File: src/rtl/decode_stage.sv
// RV32I decode stage: register-file addressing, writeback bypass, immediate generation
// and a single-entry output register with a valid/ready handshake to execute.
module decode_stage #(
  parameter int unsigned data_width = 32,
  parameter int unsigned num_reg    = 32,
  parameter int unsigned idx_width  = $clog2(num_reg)
) (
  input  logic                  clk,
  input  logic                  rst,
  input  logic                  in_valid,
  output logic                  in_ready,
  input  logic [data_width-1:0] in_pc,
  input  logic [31:0]           in_instr,
  input  logic                  flush,
  output logic [idx_width-1:0]  rf_rs1,
  output logic [idx_width-1:0]  rf_rs2,
  input  logic [data_width-1:0] rf_rs1v,
  input  logic [data_width-1:0] rf_rs2v,
  input  logic                  wb_en,
  input  logic [idx_width-1:0]  wb_rd,
  input  logic [data_width-1:0] wb_data,
  output logic                  out_valid,
  input  logic                  out_ready,
  output logic [data_width-1:0] out_pc,
  output logic [6:0]            out_opcode,
  output logic [2:0]            out_funct3,
  output logic                  out_funct7b5,
  output logic [idx_width-1:0]  out_rd,
  output logic [idx_width-1:0]  out_rs1,
  output logic [idx_width-1:0]  out_rs2,
  output logic [data_width-1:0] out_rs1v,
  output logic [data_width-1:0] out_rs2v,
  output logic [data_width-1:0] out_imm,
  output logic                  out_illegal
);

  logic                  valid_q, illegal_q, funct7b5_q;
  logic [data_width-1:0] pc_q, rs1v_q, rs2v_q, imm_q;
  logic [6:0]            opcode_q;
  logic [2:0]            funct3_q;
  logic [idx_width-1:0]  rd_q, rs1_q, rs2_q;

  logic                  legal, use_rs1, use_rs2, has_rd, accept, wb_hit;
  logic [31:0]           imm32;
  logic [idx_width-1:0]  rs1_idx, rs2_idx, rd_idx;
  logic [data_width-1:0] rs1_val, rs2_val;

  assign rf_rs1   = idx_width'(in_instr[19:15]);
  assign rf_rs2   = idx_width'(in_instr[24:20]);
  assign in_ready = !valid_q || out_ready;
  assign accept   = in_valid && in_ready && !flush;
  assign wb_hit   = wb_en && (wb_rd != '0);

  always_comb begin
    legal   = 1'b1;
    use_rs1 = 1'b1;
    use_rs2 = 1'b0;
    has_rd  = 1'b1;
    imm32   = '0;
    case (in_instr[6:0])
      7'b0110111, 7'b0010111: begin // LUI, AUIPC
        use_rs1 = 1'b0;
        imm32   = {in_instr[31:12], 12'b0};
      end
      7'b1101111: begin // JAL
        use_rs1 = 1'b0;
        imm32   = {{12{in_instr[31]}}, in_instr[19:12], in_instr[20], in_instr[30:21], 1'b0};
      end
      7'b1100111, 7'b0000011, 7'b0010011, 7'b1110011: begin // I-type
        imm32 = {{20{in_instr[31]}}, in_instr[31:20]};
      end
      7'b1100011: begin // BRANCH
        use_rs2 = 1'b1;
        has_rd  = 1'b0;
        imm32   = {{20{in_instr[31]}}, in_instr[7], in_instr[30:25], in_instr[11:8], 1'b0};
      end
      7'b0100011: begin // STORE
        use_rs2 = 1'b1;
        has_rd  = 1'b0;
        imm32   = {{20{in_instr[31]}}, in_instr[31:25], in_instr[11:7]};
      end
      7'b0110011: use_rs2 = 1'b1;
      7'b0001111: has_rd = 1'b0;
      default: begin
        legal   = 1'b0;
        use_rs1 = 1'b0;
        has_rd  = 1'b0;
      end
    endcase
  end

  // Masked indices read as x0, so their operands collapse to zero below.
  assign rs1_idx = use_rs1 ? rf_rs1 : '0;
  assign rs2_idx = use_rs2 ? rf_rs2 : '0;
  assign rd_idx  = has_rd ? idx_width'(in_instr[11:7]) : '0;
  assign rs1_val = (wb_hit && wb_rd == rs1_idx) ? wb_data :
                   (rs1_idx == '0) ? '0 : rf_rs1v;
  assign rs2_val = (wb_hit && wb_rd == rs2_idx) ? wb_data :
                   (rs2_idx == '0) ? '0 : rf_rs2v;

  always_ff @(posedge clk) begin
    if (rst) begin
      valid_q    <= 1'b0;
      illegal_q  <= 1'b0;
      funct7b5_q <= 1'b0;
      pc_q       <= '0;
      rs1v_q     <= '0;
      rs2v_q     <= '0;
      imm_q      <= '0;
      opcode_q   <= '0;
      funct3_q   <= '0;
      rd_q       <= '0;
      rs1_q      <= '0;
      rs2_q      <= '0;
    end else if (flush) begin
      valid_q <= 1'b0;
    end else if (accept) begin
      valid_q    <= 1'b1;
      illegal_q  <= !legal;
      funct7b5_q <= in_instr[30];
      pc_q       <= in_pc;
      rs1v_q     <= rs1_val;
      rs2v_q     <= rs2_val;
      imm_q      <= data_width'(imm32);
      opcode_q   <= in_instr[6:0];
      funct3_q   <= in_instr[14:12];
      rd_q       <= rd_idx;
      rs1_q      <= rs1_idx;
      rs2_q      <= rs2_idx;
    end else if (out_ready) begin
      valid_q <= 1'b0;
    end else if (valid_q) begin
      // Stalled bundle tracks writebacks so its operands never go stale.
      if (wb_hit && wb_rd == rs1_q) rs1v_q <= wb_data;
      if (wb_hit && wb_rd == rs2_q) rs2v_q <= wb_data;
    end
  end

  assign out_valid    = valid_q;
  assign out_pc       = pc_q;
  assign out_opcode   = opcode_q;
  assign out_funct3   = funct3_q;
  assign out_funct7b5 = funct7b5_q;
  assign out_rd       = rd_q;
  assign out_rs1      = rs1_q;
  assign out_rs2      = rs2_q;
  assign out_rs1v     = rs1v_q;
  assign out_rs2v     = rs2v_q;
  assign out_imm      = imm_q;
  assign out_illegal  = illegal_q;

endmodule

File: config.mk
export PLATFORM = asap7
export DESIGN_NAME = decode_stage
export DESIGN_NICKNAME = d
export VERILOG_FILES = /design/src/rtl/decode_stage.sv
export SDC_FILE = /design/constraint.sdc
export NUM_CORES = 1
export LEC_CHECK = 0
export ABC_AREA = 1
export BUFFER_PORTS_ARGS = -buffer_cell BUFx2_ASAP7_75t_R
export CORE_ASPECT_RATIO = 0.5
export CORE_UTILIZATION = 46
export CORNER = WC
export DETAILED_ROUTE_END_ITERATION = 7
export GPL_TIMING_DRIVEN = 0
export PLACE_DENSITY = 0.74
export SETUP_SLACK_MARGIN = 2.0
export SYNTH_ARGS = -nofsm -noshare
export SYNTH_HDL_FRONTEND = slang
export SYNTH_SLANG_ARGS = --single-unit
File: constraint.sdc
# times in ps, capacitances in fF
create_clock -name clk -period 1020 [get_ports clk]
set_input_delay 102 -clock clk [delete_from_list [all_inputs] [get_ports clk]]
set_output_delay 102 -clock clk [all_outputs]
set_load 5 [all_outputs]
## After elaboration in Yosys (flattened, before gate mapping)

Cells that the tools add are included.

- Register bits after elaboration: 156
- Bits in latches: 0
- Bits in writable memories: 0
- ROM bits: 0
- Input bits: 171
- Output and inout bits: 167
- Logic and storage cells: 79
- Memories kept: 0

- $add $sub $neg: 0
- Multipliers: 0
- Div/mod/pow operators: 0
- Order comparisons: 0
- Equal/unequal tests: 16
- Shift-type cells: 0
- Muxes and demuxes: 22
- Bitwise gates (word level): 1
- Reductions and logical operators: 28

Operators with widths:

| cell | count |
|---|---|
| $mux 32 | 12 |
| $pmux 32 s5 | 1 |
| $eq 7x7->1 const B | 4 |
| $eq 7x6->1 const B | 3 |
| $eq 5x5->1 | 4 |
| $reduce_or 8->1 | 2 |
| $mux 5 | 3 |
| $eq 7x5->1 const B | 2 |
| $reduce_or 11->1 | 1 |
| $logic_not 5->1 | 2 |
| $reduce_and 4->1 | 2 |
| $reduce_bool 2->1 | 4 |
| $eq 7x2->1 const B | 1 |
| $eq 7x4->1 const B | 1 |
| $logic_and 1x1->1 | 7 |
| $mux 1 | 6 |
| $reduce_bool 5->1 | 1 |
| $reduce_or 2->1 | 2 |
| $reduce_or 4->1 | 1 |
| $logic_not 1->1 | 3 |
| $reduce_or 3->1 | 1 |
| $ne 2x1->1 const B | 1 |
| $reduce_and 2->1 | 1 |
| $logic_or 1x1->1 | 1 |
| $not 1->1 | 1 |

## Longest topological paths before layout

Gate-level depths: netlist of the first run.

- Depth after elaboration: 8
- Depth in mapped cells: 14

## Worst setup path before layout of the first run

Ideal clock, no wire load.

- Path type: input to register
- From: input port in_instr[0]
- To: register rs1v_q[10], in the netlist out_rs1v[10]
- Setup time: 30.0 ps
- Arrival: 527.5 ps
- Data required time: 990.0 ps
- Setup slack: 462.5 ps
- Stages: 12
- Buffers on the path: 1
- Path through: AND2x4 NAND2x2 AOI21x1 NOR2x2 NAND2x2 NAND2x2 XOR2x2 NOR2x1 AOI21x1 BUFx6f AOI21x1 AOI21x1

- Cells in the longest elaborated chain, start to end: 8
- Elaborated cells on any way between the ends: 17
- Those cells by class: eq/ne: 9; mux: 5; reduce/logical: 3

RTL lines:

| element | RTL line | source |
|---|---|---|
| start, declared | 13 | `input logic [31:0] in_instr,` |
| $eq 7x6->1, or another cell as far along | 60 | `case (in_instr[6:0])` |
| $reduce_or 8->1 (no source line) * | n/a |  |
| $mux 1 * | 60 |  |
| $mux 5 * | 93 | `assign rs1_idx = use_rs1 ? rf_rs1 : '0;` |
| $logic_not 5->1 or $eq 5x5->1 (tied branches) | 97, 96 |  |
| $mux 32 or $logic_and 1x1->1 (tied branches) | 97, 96 |  |
| $mux 32 * | 96 | `assign rs1_val = (wb_hit && wb_rd == rs1_idx) ? wb_data :` |
| $mux 32 * | 117 | `end else if (accept) begin` |
| end signal, assigned | 122 | `rs1v_q <= rs1_val;` |
| end signal, assigned | 134 | `if (wb_hit && wb_rd == rs1_q) rs1v_q <= wb_data;` |
| end, declared | 38 | `logic [data_width-1:0] pc_q, rs1v_q, rs2v_q, imm_q;` |

Mark *: on every way between the ends. The rest lies on a longest branch, timed or not.
A chain may end at the register's enable or synchronous reset.

## Worst setup path after layout of the first run

- From: input port in_instr[6]
- To: register rs2v_q[5], in the netlist out_rs2v[5]

- Cells in the longest elaborated chain, start to end: 8
- Elaborated cells on any way between the ends: 12
- Those cells by class: eq/ne: 4; mux: 5; reduce/logical: 3

RTL lines:

| element | RTL line | source |
|---|---|---|
| $eq 7x6->1 or $eq 7x7->1 (tied branches) | 60 |  |
| $reduce_or 3->1 (no source line) * | n/a |  |
| $mux 1 * | 60 |  |
| $mux 5 * | 94 | `assign rs2_idx = use_rs2 ? rf_rs2 : '0;` |
| $logic_not 5->1 or $eq 5x5->1 (tied branches) | 99, 98 |  |
| $mux 32 or $logic_and 1x1->1 (tied branches) | 99, 98 |  |
| $mux 32 * | 98 | `assign rs2_val = (wb_hit && wb_rd == rs2_idx) ? wb_data :` |
| $mux 32 * | 117 |  |
| end signal, assigned | 123 | `rs2v_q <= rs2_val;` |
| end signal, assigned | 135 | `if (wb_hit && wb_rd == rs2_q) rs2v_q <= wb_data;` |
| end, declared | 38 |  |

Marks and branches as above.

==> results_dict.tcl, run 1 <==
set metrics [dict create \
    core-area_sq_um 276.5 \
    gp_congestion 0.5962 \
    fin_skew_ps 10.74 \
    max_cap_viol_count 0 \
    post_cts_resized 0 \
    internal_power_uw 304.3 \
    first_global_vias 10560 \
    vias 10890 \
    comb_power_share 0.217 \
    dpl-instance-area_sq_um 157.7 \
    crit_path_start_kind "input pin" \
    yosysTopAreaCell "DFFHQNx1" \
    insertedDiodeCount 0 \
    synth_most_common_cell "INVx1" \
    syn-mean-instance-area_sq_um 0.1194 \
    synth_top_area_share 0.3473 \
    whs_path_depth 3 \
    setup_violations 0 \
    ctsHoldBuffers 0 \
    die_area_sq_um 360.3 \
    critPathMaxStageDelay_ps 64 \
    critPathSlowestCell "AOI21x1" \
    grt_pass1_wl_mm 5.434 \
    routed_wl_mm 3.573 \
    route.detailed.drc 0 \
    holdCritPathClass "in -> reg" \
    port_buffers 332 \
    worstRegToRegCells 8 \
    cts_num_sinks 156 \
    fin_hold_ws_ps 15.52 \
    grt_usage 0.1199 \
    fmax_mhz 1819 \
    cts_inserted_buffers 17 \
    std_cell_rows 43 \
    cts_tree "done" \
    crit_arrival_ps 648 \
    rsz0062_at_grt "false" \
    yosys-top-cells-area "DFFHQNx1 (35%), AOI21x1 (15%), OA21x2 (10%), INVx1 (7.6%), AO21x1 (5.2%)" \
    drt-wirelength-per-cell_um 2.310 \
    drive_gt1_frac 0.4422 \
    insertion_delay_ps 116 \
    clk_pin_slew_worst_paths_ps 21 \
    ys_types 40 \
    switching_share 0.3021 \
    nNetsFinal 1619 \
    place_hpwl_mm 2.888 \
    relSlewSlack 0.4939 \
    die_w_um 25.86 \
    clockBufferDepth 2 \
    final_area_sq_um 167.3 \
    grt.overflow.total 0 \
    firstDrtPassIters 4 \
    period_needed_ps 549.9 \
    vias_per_cell 7.041 \
    first_iter_violations 138 \
    synthArstFlopShare 0 \
    path_max_fanout 10 \
    hold_viol 0 \
    synth_seq_cells 156 \
    syn_area_sq_um 131.0 \
    critPathRequiredTime_ps 1118 \
    ys.flop_type "DFFHQNx1" \
    die_y_um 13.93 \
    run_status "finished, final reports clean" \
    cts_max_level 4 \
    tightest_slew_ps 162.0 \
    ios 338 \
    postCtsSetupRepairBufs 0 \
    end_kind "flop" \
    finalCritPeriodShare 0.5391 \
    area_growth_syn_to_layout_pct 27.70 \
    ys_warn_count 1 \
    p_clk_frac 0.422 \
    synthTopCellsByCount "INVx1 (227), AOI21x1 (169), DFFHQNx1 (156)" \
    clockRootBuffer "BUFx8" \
    max-vdd-ir-drop_uv 1661 \
    fin_util 0.6050 \
    p_leak_uw 2.225 \
    power_switching_uw 132.7 \
    worstSetupPathType "in -> reg" \
    path_cells "BUFx2, INVx2, NAND3x1, AOI21x1, NAND2x1, XOR2x2, NAND2x1, NOR2x1, AOI21x1, INVx2, BUFx2, AO21x1, OA21x2" \
    synthesis.nets 1268 \
    finalMaxSlewViolations 0 \
    tns_ps 0 \
    initial_core_util 0.4738 \
    syn-instance-count 1097 \
    power_frac_seq 0.361 \
    power.density_nw_per_um2 2626 \
    ys_seq_area_frac 0.3473 \
    grt_max_degree 18 \
    drtAntennaViolNets 0 \
]
## worst max-delay path: cells and delay by family
| kind | cells | cell delay [ps] |
|---|---|---|
| compound gates | 4 | 205 |
| xor+xnor | 1 | 54 |
| buf+inv | 4 | 165 |
| simple gates | 4 | 114 |
## routing by layer
layer	share of wire	vias to the layer above	GRT usage	routed length, um
M1	-	4222	-	-
M2	0.35	5598	0.2475	1252
M3	0.47	761	0.2388	1684
M4	0.092	308	0.04273	328
M5	0.085	4	0.05902	304
M6	0.00056	0	0	2
M7	0	-	0	0
## state kept, by name (all words and copies together) (netlist names)
| register | cells |
|---|---|
| out_opcode | 7 |
| out_valid | 1 |
| out_funct7b5 | 1 |
| out_rs2 | 5 |
| out_rs1 | 5 |
| out_rs1v | 32 |
| out_pc | 32 |
| out_rs2v | 32 |
| out_funct3 | 3 |
| out_imm | 32 |
| out_illegal | 1 |
| out_rd | 5 |
## power by group through the flow
stage / clock network (uW) / registers [uW] / logic, uW
after floorplan: 0 / 162 / 67.8
after CTS: 187 / 159 / 95.5
after detailed placement: 0 / 163 / 95.2
final: 186 / 159 / 95.2
after global placement: 0 / 163 / 94.5
after global routing: 192 / 159 / 99.2
## metrics by stage
step           worst slack (ps)  std cells  power (uW)
5_1_grt                   456.1       1547       450.1
6_report                  470.1       1547       439.2
2_1_floorplan             462.5       1097       230.0
4_1_cts                   478.4       1547       440.9
3_3_place_gp              373.7       1515       257.3
3_5_place_dp              367.6       1515       258.0
## path summary, 6_finish.rpt
check	startpoint	slack [ps]	end
max	in_instr[6]	470	out_rs2v[5]
max reg2reg	out_rs2[3]	523	out_rs2v[18]
min reg2reg	out_imm[18]	92	out_imm[18]
min	wb_data[10]	16	out_rs1v[10]
## cell families (layout without fill, tap and decap cells)
group                     after synthesis  count (layout)  synth area share
buffers and inverters                 326             690            0.1485
AOI/OAI and AO/OA                     440             440            0.3680
DFF                                   156             156            0.3473
and+or+nand+nor                       155             155            0.1118
xor gates and xnor gates               20              20           0.02449
## cell type report
cell class | instances | area (sq um)
buffer | 95 | 9.273
clock buffer | 19 | 6.182
timing repair buffer | 332 | 24.20
clock inverter | 13 | 3.397
inverter | 231 | 10.18
tap | 86 | 2.508
fill | 1481 | 109.2
multi-input combinational | 615 | 66.05
sequential | 156 | 45.49
## layout by cell type, fill, tap and decap left out, drive strengths merged, types with 4 or more instances in the layout
| cell | count |
|---|---|
| XNOR2 | 10 |
| AO21 | 78 |
| BUF | 446 |
| AOI21 | 169 |
| OA21 | 128 |
| AOI221 | 6 |
| AO22 | 4 |
| OR3 | 15 |
| INV | 235 |
| NOR2 | 29 |
| AND2 | 19 |
| AOI22 | 15 |
| NAND2 | 43 |
| AND3 | 36 |
| DFFHQN | 156 |
| XOR2 | 10 |
| OAI21 | 35 |
| CKINVDC | 9 |
No activity file was read; power rests on OpenSTA's default activity.
==> run 2, diff against run 1 <==
Settings changed: PLACE_DENSITY 0.74 to 0.77.
Clock period 1020 ps to 470 ps, I/O delays scaled along.
==> run 2 against run 1 <==
  * Sequential share of layout area shrank 2.3 points
  * Combinational power grew 140%
  * Global-route usage grew 0.61 points
  * Clock skew decreased by 1.4 ps
  * Register-to-register slack got worse by 520 ps
  * Wire length is 5.3% higher
  * Cell count up 13%
  * Critical path depth is 5 lower
  * Largest cell class unchanged
  * Highest routed layer unchanged
==> results_dict.tcl, run 2 (synthesis gave the netlist of run 1 again) <==
set metrics [dict create \
    multi_input_area_sq_um 66.05 \
    first_iter_violations 147 \
    vias 11920 \
    setup_slack_ps 6.302 \
    path_max_fanout 14 \
    cts_num_sinks 156 \
    worstSetupPathType "reg -> reg" \
    max-vdd-ir-drop_uv 3251 \
    rsz0062_at_grt "true" \
    finalMaxSlewViolations 0 \
    dp_cells 1515 \
    max_cap_viol_count 0 \
    dp_slack_ps -126.6 \
    std_cell_rows 43 \
    top_layer "M6" \
    fin_skew_ps 9.370 \
    ios 338 \
    grt_pass1_wl_mm 5.787 \
    clk_pin_slew_worst_paths_ps 21 \
    die_area_sq_um 360.3 \
    hold_viol 0 \
    insertion_delay_ps 114 \
    holdCritPathClass "in -> reg" \
    die_w_um 25.86 \
    grt.overflow.total 0 \
    route.detailed.drc 0 \
    regArea_sq_um 45.49 \
    r2r_setup_slack_ps 6 \
    gp_congestion 0.5881 \
    route.m3.wl_mm 1.857 \
    p_leak_uw 2.471 \
    grt_max_degree 17 \
    fin_util 0.6603 \
    setup_violations 0 \
    die_y_um 13.93 \
    clockBufferDepth 2 \
    grt_usage 0.1260 \
    vias_per_cell 6.805 \
    fmax_mhz 2157 \
    finalCritPeriodShare 0.9866 \
    place_hpwl_mm 2.872 \
    drtAntennaViolNets 0 \
    firstDrtPassIters 4 \
    end_kind "flop" \
    nFillCells 1310 \
    initial_core_util 0.4738 \
    cp-startpoint "out_rs2[2]" \
    tightest_slew_ps 163.3 \
    insertedDiodeCount 0 \
    endpoint "out_rs2v[6]" \
    cts_max_level 4 \
    first_global_vias 11640 \
    crit_arrival_ps 567 \
    nNetsFinal 1823 \
    run_status "finished, final reports clean" \
    routed_wl_mm 3.764 \
    clockRootBuffer "BUFx8" \
    m4_length_um 326 \
    r2r-start "out_rs2[2]" \
    period_needed_ps 463.7 \
    drt-wirelength-per-cell_um 2.150 \
    port_buffers 332 \
    power.total_uw 975.8 \
    critPathRequiredTime_ps 574 \
    relSlewSlack 0.4898 \
    final_common_cell "BUFx2" \
    worstRegToRegCells 8 \
    wl_m2_mm 1.256 \
    drive_gt1_frac 0.5105 \
    final_area_sq_um 182.6 \
    power.density_nw_per_um2 5345 \
    r2r_end "out_rs2v[6]" \
    crit_path_start_kind "flop" \
    dpl-instance-area_sq_um 157.9 \
    core-area_sq_um 276.5 \
    area_growth_syn_to_layout_pct 39.37 \
    cts_tree "done" \
    most-common-layout-cells "BUFx2 (582), INVx1 (227), AOI21x1 (169), DFFHQNx1 (156), OA21x2 (128)" \
    cts_inserted_buffers 17 \
    layout.cells.non_filler 1751 \
    hold_start "in_instr[8]" \
]
## run 2: worst min path at each step
stage          slack, ps           end  cells after the start
6_report               4     out_rd[1]                      4
5_1_grt                1     out_rd[1]                      4
4_1_cts                1     out_rd[1]                      4
3_5_place_dp          82  out_rs1v[22]                      3
3_3_place_gp          82  out_rs1v[25]                      3
2_1_floorplan         50   out_rs1v[1]                      2
## run 2: where the power goes
| group | total [uW] | internal [uW] | switching (uW) |
|---|---|---|---|
| sequential | 344 | 334 | 9.44 |
| combinational | 233 | 106 | 125 |
| clock | 399 | 256 | 143 |
## run 2: cell type report
| type | instances | area share |
|---|---|---|
| inverters | 231 | 0.05575 |
| clock inverters | 7 | 0.007348 |
| well taps | 86 | 0.01374 |
| flip-flops and latches | 156 | 0.2492 |
| clock buffers | 25 | 0.03842 |
| multi-input cells | 615 | 0.3618 |
| plain buffers | 95 | 0.05670 |
| repair buffers | 536 | 0.2171 |
## run 2: timing repair
action / in CTS / in global routing
gates cloned: 0 / 5
hold buffers: 190 / 0
endpoints found under the setup margin: 62 / 67
hold endpoints to repair: 128 / 0
pin swaps: 1 / 2
setup buffers: 2 / 7
gates resized for setup: 10 / 25
## run 2: critical path, stage by stage, from the launching register on
cell and delay [ps]:
DFFHQNx1 91, XNOR2x2 62, OR4x1 57, OR3x1 43, AO21x1 36, BUFx10 43, BUFx6f 40, AO21x1 33
OA21x2 36
## run 2: stage by stage
stage | hold slack, ps | TNS [ps]
6_report | 4.111 | 0
5_1_grt | 1.147 | -8.805
4_1_cts | 1.459 | 0
3_5_place_dp | 82.46 | -7597
3_3_place_gp | 82.17 | -7235
2_1_floorplan | 50.33 | -878.7
## run 2: routing by layer
metal,vias to the layer above,GRT usage
M7,-,0
M6,0,0
M5,2,0.06495
M4,322,0.03866
M3,839,0.2619
M2,6123,0.2504
M1,4630,-
